`src/rtl/irq_ctrl_pkg.sv`:
```
// irq_ctrl_pkg: shared constants for the interrupt controller.
//   - bus widths and the word addresses of the four controller registers
//   - position of the valid flag in the CLAIM word and the timer source index
//   - FSM state encoding
//   - helper that builds the CLAIM read word from a source id
package irq_ctrl_pkg;

    localparam int unsigned IRQ_ADDR_W = 32;
    localparam int unsigned IRQ_DATA_W = 32;

    localparam logic [IRQ_ADDR_W-1:0] IRQ_PEND_ADDR  = 32'h5000_0000;
    localparam logic [IRQ_ADDR_W-1:0] IRQ_EN_ADDR    = 32'h5000_0004;
    localparam logic [IRQ_ADDR_W-1:0] IRQ_CLAIM_ADDR = 32'h5000_0008;
    localparam logic [IRQ_ADDR_W-1:0] IRQ_EOI_ADDR   = 32'h5000_000C;

    localparam int unsigned IRQ_CLAIM_VALID_BIT = 31;
    localparam int unsigned IRQ_TIM_SRC         = 0;

    typedef enum logic [1:0] {
        IRQ_ST_IDLE   = 2'd0,
        IRQ_ST_ASSERT = 2'd1,
        IRQ_ST_ACTIVE = 2'd2
    } irq_state_e;

    // CLAIM word: valid flag on top, id right-aligned, zeros in between.
    function automatic logic [IRQ_DATA_W-1:0] irq_claim_word(
        input logic [IRQ_CLAIM_VALID_BIT-1:0] id
    );
        irq_claim_word = {1'b1, id};
    endfunction

endpackage

```
`src/rtl/irq_prio_enc.sv`:
```
// irq_prio_enc: combinational lowest-index-first priority encoder.
// Ports:
//   vec  in   N_SRC   request vector (bit 0 = highest priority)
//   any  out  1       at least one request set
//   id   out  ID_W    index of the lowest set bit (0 when none)
module irq_prio_enc
    import irq_ctrl_pkg::*;
#(
    parameter int unsigned N_SRC = 8,
    parameter int unsigned ID_W  = 5
) (
    input  logic [N_SRC-1:0] vec,
    output logic             any,
    output logic [ID_W-1:0]  id
);

    // Scan from the top down so the lowest set index is the last one written.
    always_comb begin
        any = |vec;
        id  = {ID_W{1'b0}};
        for (int i = N_SRC - 1; i >= 0; i--) begin
            if (vec[i]) begin
                id = ID_W'(i);
            end else begin
                id = id;
            end
        end
    end

endmodule

```
`src/rtl/irq_ctrl.sv`:
```
// irq_ctrl: memory-mapped interrupt controller sharing one core interrupt line
// between the timer (source 0) and further peripherals.
// Ports:
//   clk             in   clock, all logic on posedge
//   rst_n           in   synchronous active-low reset
//   irq_r_addr_i    in   read address
//   irq_w_addr_i    in   write address
//   irq_data_i      in   write data
//   irq_r_enable_i  in   read strobe
//   irq_w_enable_i  in   write strobe
//   irq_src_i       in   level-high source lines (clk domain)
//   irq_data_o      out  registered read data (1-cycle latency, holds otherwise)
//   irq_o           out  interrupt request to the core
module irq_ctrl
    import irq_ctrl_pkg::*;
#(
    parameter int unsigned N_SRC = 8,
    parameter int unsigned ID_W  = 5
) (
    input  logic                  clk,
    input  logic                  rst_n,
    input  logic [IRQ_ADDR_W-1:0] irq_r_addr_i,
    input  logic [IRQ_ADDR_W-1:0] irq_w_addr_i,
    input  logic [IRQ_DATA_W-1:0] irq_data_i,
    input  logic                  irq_r_enable_i,
    input  logic                  irq_w_enable_i,
    input  logic [N_SRC-1:0]      irq_src_i,
    output logic [IRQ_DATA_W-1:0] irq_data_o,
    output logic                  irq_o
);

    // Widened vectors so a cur_id index is always in range whatever N_SRC is.
    localparam int unsigned EXT_W = 1 << ID_W;

    irq_state_e             state_r, state_nxt_s;
    logic [ID_W-1:0]        cur_id_r, cur_id_nxt_s;
    logic [N_SRC-1:0]       pend_r, en_r, src_q_r;
    logic [IRQ_DATA_W-1:0]  rdata_r, rdata_nxt_s;
    logic                   irq_r;

    logic [EXT_W-1:0]       en_ext_s;
    logic [EXT_W-1:0]       clr_ext_s;
    logic [N_SRC-1:0]       rise_s;
    logic                   claim_rd_s, claim_hit_s, eoi_wr_s, en_wr_s;
    logic                   enc_any_s;
    logic [ID_W-1:0]        enc_id_s;
    logic                   unused_s;

    assign claim_rd_s  = irq_r_enable_i && (irq_r_addr_i == IRQ_CLAIM_ADDR);
    assign eoi_wr_s    = irq_w_enable_i && (irq_w_addr_i == IRQ_EOI_ADDR);
    assign en_wr_s     = irq_w_enable_i && (irq_w_addr_i == IRQ_EN_ADDR);
    assign rise_s      = irq_src_i & ~src_q_r;
    assign en_ext_s    = EXT_W'(en_r);
    // A claim only counts while the claimed source is still enabled.
    assign claim_hit_s = claim_rd_s && (state_r == IRQ_ST_ASSERT) && en_ext_s[cur_id_r];
    assign unused_s    = ^{irq_data_i, clr_ext_s};

    irq_prio_enc #(
        .N_SRC (N_SRC),
        .ID_W  (ID_W)
    ) u_prio_enc (
        .vec (pend_r & en_r),
        .any (enc_any_s),
        .id  (enc_id_s)
    );

    // Next-state logic of the claim/EOI handshake and the pend clear mask.
    always_comb begin
        state_nxt_s  = state_r;
        cur_id_nxt_s = cur_id_r;
        clr_ext_s    = {EXT_W{1'b0}};
        case (state_r)
            IRQ_ST_IDLE: begin
                if (enc_any_s) begin
                    cur_id_nxt_s = enc_id_s;
                    state_nxt_s  = IRQ_ST_ASSERT;
                end else begin
                    state_nxt_s  = IRQ_ST_IDLE;
                end
            end
            IRQ_ST_ASSERT: begin
                // Source disabled before software claimed it: withdraw, keep pend.
                if (!en_ext_s[cur_id_r]) begin
                    state_nxt_s = IRQ_ST_IDLE;
                end else if (claim_rd_s) begin
                    state_nxt_s = IRQ_ST_ACTIVE;
                    clr_ext_s   = EXT_W'(1) << cur_id_r;
                end else begin
                    state_nxt_s = IRQ_ST_ASSERT;
                end
            end
            IRQ_ST_ACTIVE: begin
                if (eoi_wr_s && (irq_data_i[ID_W-1:0] == cur_id_r)) begin
                    state_nxt_s = IRQ_ST_IDLE;
                end else begin
                    state_nxt_s = IRQ_ST_ACTIVE;
                end
            end
            default: begin
                state_nxt_s = IRQ_ST_IDLE;
            end
        endcase
    end

    // Read data mux; CLAIM sees the pre-update state of this cycle.
    always_comb begin
        rdata_nxt_s = {IRQ_DATA_W{1'b0}};
        case (irq_r_addr_i)
            IRQ_PEND_ADDR:  rdata_nxt_s = IRQ_DATA_W'(pend_r);
            IRQ_EN_ADDR:    rdata_nxt_s = IRQ_DATA_W'(en_r);
            IRQ_CLAIM_ADDR: begin
                if (claim_hit_s) begin
                    rdata_nxt_s = irq_claim_word(IRQ_CLAIM_VALID_BIT'(cur_id_r));
                end else begin
                    rdata_nxt_s = {IRQ_DATA_W{1'b0}};
                end
            end
            default:        rdata_nxt_s = {IRQ_DATA_W{1'b0}};
        endcase
    end

    // State, source history, pending/enable registers and registered outputs.
    always_ff @(posedge clk) begin
        if (!rst_n) begin
            state_r  <= IRQ_ST_IDLE;
            cur_id_r <= {ID_W{1'b0}};
            pend_r   <= {N_SRC{1'b0}};
            en_r     <= {N_SRC{1'b0}};
            src_q_r  <= {N_SRC{1'b0}};
            rdata_r  <= {IRQ_DATA_W{1'b0}};
            irq_r    <= 1'b0;
        end else begin
            state_r  <= state_nxt_s;
            cur_id_r <= cur_id_nxt_s;
            src_q_r  <= irq_src_i;
            // A new edge on the bit being claimed wins over the clear.
            pend_r   <= (pend_r & ~clr_ext_s[N_SRC-1:0]) | rise_s;
            irq_r    <= (state_nxt_s == IRQ_ST_ASSERT);
            if (en_wr_s) begin
                en_r <= irq_data_i[N_SRC-1:0];
            end else begin
                en_r <= en_r;
            end
            if (irq_r_enable_i) begin
                rdata_r <= rdata_nxt_s;
            end else begin
                rdata_r <= rdata_r;
            end
        end
    end

    assign irq_data_o = rdata_r;
    assign irq_o      = irq_r;

endmodule
```
`config.mk`:
```
export PLATFORM = asap7
export DESIGN_NAME = irq_ctrl
export DESIGN_NICKNAME = d
export VERILOG_FILES = /design/src/rtl/irq_ctrl_pkg.sv /design/src/rtl/irq_prio_enc.sv /design/src/rtl/irq_ctrl.sv
export SDC_FILE = /design/constraint.sdc
export NUM_CORES = 1
export LEC_CHECK = 0
export BUFFER_PORTS_ARGS = -buffer_cell BUFx2_ASAP7_75t_R
export CAP_MARGIN = 20
export CORE_MARGIN = 1
export CORE_UTILIZATION = 45
export CORNER = WC
export DETAILED_ROUTE_END_ITERATION = 16
export PLACE_DENSITY = 0.79
export SLEW_MARGIN = 20
export SYNTH_ARGS = -nofsm -noshare
export SYNTH_HDL_FRONTEND = slang
export SYNTH_SLANG_ARGS = --single-unit
```
`constraint.sdc`:
```
# times in ps, capacitances in fF
create_clock -name clk -period 850 [get_ports clk]
set_input_delay 42.5 -clock clk [delete_from_list [all_inputs] [get_ports clk]]
set_output_delay 42.5 -clock clk [all_outputs]
set_load 0.5 [all_outputs]
```
==> flow_summary.toml, run 1 <==
[critical_path]
critPathMaxStageDelay_ps = 162
slowest_stage = "DFFHQNx1"
worstReg2RegStart = "cur_id_r[1]"
crit_family = "flip-flops"
worstSetupStartpointType = "flop"
critPathLaunch = "cur_id_r[1]"
crit_chain = "INVx1 -> AND3x1 -> OA211x2 -> OA21x2 -> NAND2x1 -> OA21x2"
path_class = "reg2reg"
critPathMostFrequentCell = "OA21x2"
crit_buf_inv = 1
end_kind = "flop"
crit_arrival_ps = 559
cp_max_fo = 13
required_ps = 907
reg2reg_slack_ps = 349

[power]
vdd_drop_max_mv = 0.686
sw_frac_of_total_pct = 25.6
share_comb_of_total_power_pct = 18.4
pwr-share-seq_pct = 55.1
switching_power_mw = 0.0205
powerDensity_nw_per_um2 = 1960
power.internal_mw = 0.0593
p_clk_share_pct = 26.4
p_leak_nw = 489

[yosys]
yosysWarnings = 1
synth.top_cells.by_count = "38 x DFFHQNx1, 37 x INVx1, 36 x BUFx2"
synth.top_cell.area_share_pct = 32.4
synth.most_common_cell = "DFFHQNx1"
seq_area_frac_synth_pct = 32.4
ys_ff_latch = 38
synth_cells = 293
synth_area_leaders = "DFFHQNx1 32%, OA21x2 9.5%, BUFx2 7.7%, OR4x1 6.9%, OA211x2 5.5%"
synthFlopType = "DFFHQNx1"
async_reset_ff_share_pct = 0
synth_cell_type_count = 26
yosysTopAreaCell = "DFFHQNx1"
avgSynthCellArea_um2 = 0.117
synth_area_um2 = 34.2

[floorplan]
rows = 32
die_h_um = 10.7
dieArea_um2 = 115
die_width_um = 10.7
ios = 141
core_um2 = 75.1
start_util_pct = 45.6

[timing]
setup_slack_ps = 349
finalCriticalPeriod_ps = 501
fmax_mhz = 1990
setup_viol = 0
rsz0062_at_grt = "false"
tightest_slew_ps = 225
slew_viol_final = 0
finalCritPeriodShare_pct = 59.0
max-slew-margin-rel_pct = 29.6
fin_tns_setup_ps = 0
finClkSkew_ps = 10.1
hold_viol = 0

[place]
port-buffer-count = 93
gp_congestion = 0.543
dp_hpwl_um = 594
place_ws_ps = 349

[detailed_routing]
wl_per_cell_um = 1.65
vias = 2734
drt_iter0_markers = 82
drt_wl_total_um = 733
viasPerCell = 6.16
wl_m4_um = 92
wl_m3_um = 319
drt_first_pass_iters = 3
postRouteAntennaNets = 0
post-route-drc-count = 0
wl_m2_um = 252

[cts]
clk_pin_slew_ps = 60
cts_max_path_buffers = 2
cts-buffers-inserted = 5
clock_latency_ps = 81
clock-sinks = 38
cts_resized = 0
cts_setup_buffers = 0
cts_tree = "built"
htreeDepth = 2
cts-root-buf = "BUFx2"

[global_routing]
grt_pass1_vias = 2730
overflow = 0
gr-usage-all-layers_pct = 7.66
grt_first_pass_wirelength_um = 1130
grt_max_degree = 48

[cells_and_area]
finalNetCount = 487
drive_gt1_share_pct = 48.2
antenna_cells = 0
area_growth_pct = 19.8
fillers = 471
final_core_util_pct = 54.6

[min_path]
worstHoldStart = "irq_data_i[3]"
hold_path.class = "in2reg"

[outcome]
status = "finished, final reports clean"

[flow_run]
maxCapViolations = 0
==> placed cells by master (no fill, tap or decap), types with 2 or more instances in the layout <==
cell        n
OA211x2    16
AO21x1     12
NAND2x1    14
DFFHQNx1   38
AND3x1     13
INVx1      37
OR3x1       8
AND2x2     11
NOR2x1      9
OR2x2       7
XNOR2x2     3
OR5x1       5
OA21x2     32
BUFx2     108
OR4x1      23
TIELOx1    23
OAI21x1    10
INVx3       2
OA22x2      2
==> sequential cells by signal (all words and copies together) (netlist names) <==
register    cells
en_r            8
state_r         1
src_q_r         8
irq_data_o      9
cur_id_r        3
pend_r          8
irq_o           1
==> timing repair <==
item / in CTS / in global routing
hold buffers: 8 / 2
endpoints found under the setup margin: 0 / 0
hold endpoints to repair: 8 / 2
==> final timing paths <==
path	depth (start not counted)	to
min reg2reg	2	irq_data_o[31]
min	2	en_r[3]
max	6	pend_r[0]
max reg2reg	6	pend_r[0]
==> area by class of cell <==
type / count / area, um2 / share of cell area (%)
Multi-Input combinational cell: 171 / 17.3 / 42.2
Clock buffer: 6 / 0.481 / 1.17
Tap cell: 64 / 1.87 / 4.55
Sequential cell: 38 / 11.1 / 27.0
Timing Repair Buffer: 103 / 7.51 / 18.3
Inverter: 37 / 1.62 / 3.95
Clock inverter: 2 / 0.146 / 0.356
Tie cell: 23 / 1.01 / 2.45
==> stage by stage <==
| step | hold slack, ps | area (um2) | power (mW) | std cells |
|---|---|---|---|---|
| 3_3_place_gp | 81.7 | 39.6 | 0.0599 | 426 |
| 6_report | 6.13 | 41.0 | 0.0803 | 444 |
| 2_1_floorplan | 53.4 | 35.2 | 0.0553 | 315 |
| 5_1_grt | 0.508 | 41.0 | 0.0827 | 444 |
| 4_1_cts | 2.64 | 40.8 | 0.0804 | 442 |
| 3_5_place_dp | 81.5 | 39.6 | 0.0602 | 426 |
==> worst register-to-register path: cells and delay by family, from the launching register on <==
family	cells	stage delay, ps
compound gates	3	149
simple gates	2	98
buf+inv	1	70
flops	1	162
==> per-layer routing <==
layer / vias to the layer above / track usage, % / part of all wire (%)
M5: 0 / 3.60 / 9.4
M4: 68 / 3.39 / 13
M3: 203 / 14.9 / 44
M1: 1126 / - / -
M2: 1337 / 15.7 / 34
M6: 0 / 0 / 0
M7: - / 0 / 0
==> cell families after synthesis <==
logic type             share of synthesized area (%)
buffers and inverters                           17.0
other                                          0.128
XOR/XNOR                                        1.41
AO/OA/AOI/OAI                                   23.9
AND/OR/NAND/NOR                                 25.2
flip-flops                                      32.4
==> power groups by stage <==
stage	sequential [mW]	clock [mW]	combinational (mW)
finish	0.0443	0.0212	0.0148
global route	0.0444	0.0226	0.0157
CTS	0.0443	0.0214	0.0147
detailed placement	0.0460	0	0.0142
global placement	0.0460	0	0.0140
floorplan	0.0458	0	0.00947
(Power assumes the default switching activity.)
==> inputs of run 2 (changes only) <==
CORE_UTILIZATION = 43   (was 45)
clock period = 460 ps   (was 850 ps; I/O delays follow)
==> flow_summary.toml, run 2 (synthesis results as in run 1) <==
[outcome]
status = "finished, final reports clean"

[place]
port-buffer-count = 93
dp_hpwl_um = 627
gp_congestion = 0.560
place_ws_ps = 27.6

[detailed_routing]
drt_first_pass_iters = 3
vias = 2859
post-route-drc-count = 0
drt_wl_total_um = 773
drt_iter0_markers = 20
wl_per_cell_um = 1.66
viasPerCell = 6.12
postRouteAntennaNets = 0

[cts]
clock_latency_ps = 80
cts_max_path_buffers = 2
cts_tree = "built"
cts-root-buf = "BUFx2"
clock-sinks = 38
cts_setup_buffers = 0
cts-buffers-inserted = 5
htreeDepth = 2
clk_pin_slew_ps = 50

[global_routing]
gr-usage-all-layers_pct = 7.97
grt_first_pass_wirelength_um = 1240
m4_usage_pct = 2.99
grt_max_degree = 48
top_usage_layer = "M2"
m2_usage_pct = 16.3
gr-usage-m3_pct = 15.4
overflow = 0
grt_pass1_vias = 2881

[cells_and_area]
seqCellArea_um2 = 11.1
area_growth_pct = 25.5
multiInputGateArea_um2 = 17.3
final_cell_mix = "131 x BUFx2, 38 x DFFHQNx1, 37 x INVx1"
antenna_cells = 0
finalNetCount = 511
largest_reg_flops = 9
drive_gt1_share_pct = 51.1
fillers = 424
layout_commonest_cell = "BUFx2"

[timing]
tightest_slew_ps = 226
finClkSkew_ps = 9.11
holdWs_ps = 12.8
finalCritPeriodShare_pct = 96.2
rsz0062_at_grt = "false"
max-slew-margin-rel_pct = 29.5
fin_tns_setup_ps = 0
setup_viol = 0
slew_viol_final = 0
setup_slack_ps = 17.5
hold_viol = 0
fmax_mhz = 2260
finalCriticalPeriod_ps = 442

[critical_path]
worstReg2RegStart = "cur_id_r[0]"
worstSetupStartpointType = "flop"
end_kind = "flop"
r2r_end = "pend_r[5]"
crit_arrival_ps = 502
path_class = "reg2reg"
required_ps = 520
reg2reg_slack_ps = 18
worstRegToRegCells = 6
cp_max_fo = 9

[power]
powerDensity_nw_per_um2 = 3670
p_leak_nw = 526
totalPowerFinal_mw = 0.158
vdd_drop_max_mv = 1.14

[floorplan]
ios = 141
start_util_pct = 44.7
die_width_um = 10.9
dieArea_um2 = 119
core_um2 = 76.5
rows = 32
die_h_um = 10.9

[flow_run]
maxCapViolations = 0

[min_path]
hold_path.class = "in2reg"
holdPathStages = 3
whs_endpoint = "en_r[5]"
worstHoldStart = "irq_data_i[5]"
[run 2: how the worst max path moves through the flow]
stage	from	endpoint	slack, ps	cells past startpoint
final	cur_id_r[0]	pend_r[5]	18	6
after global routing	cur_id_r[0]	pend_r[4]	2	6
after CTS	cur_id_r[1]	pend_r[0]	22	6
after detailed placement	irq_w_addr_i[29]	en_r[5]	28	8
after global placement	cur_id_r[0]	pend_r[2]	29	6
after floorplan	irq_w_addr_i[29]	en_r[4]	19	9
[run 2: stage by stage]
stage / instances / utilization (%) / area [um2]
after global routing: 467 / 56.1 / 43.0
after detailed placement: 436 / 52.8 / 40.4
after floorplan: 315 / - / 35.2
after global placement: 436 / 52.8 / 40.4
final: 467 / 56.1 / 43.0
after CTS: 467 / 56.1 / 43.0
[run 2: final cells by class]
type,instances,share of cell area [%]
tie,23,2.34
clock buffer,7,1.80
inverter,37,3.77
tap,64,4.34
timing repair buffer,127,21.7
multi-input combinational,171,40.2
sequential,38,25.8
[run 2: per-layer routing]
layer / wire length (um) / share of wire [%]
M3: 346 / 45
M5: 71 / 9.2
M7: 0 / 0
M6: 0 / 0
M4: 73 / 9.4
M2: 282 / 36
[run 2: what timing repair did]
item	in CTS	in global routing
hold buffers	24	0
setup endpoints to repair	0	0
endpoints found under the hold margin	16	0
resized for setup	0	0
[run 2: where the power goes]
part,switching [mW],internal [mW],total (mW)
clock network,0.0242,0.0229,0.0472
registers,0.00219,0.0795,0.0818
logic,0.0104,0.0180,0.0288
total,0.0369,0.120,0.158
[run 2: critical path: stages, from the launching register on]
cell and delay (ps):
DFFHQNx1 135, INVx1 33, OA211x2 63, OR3x1 46, OA21x2 37, NAND2x1 55, OA21x2 52
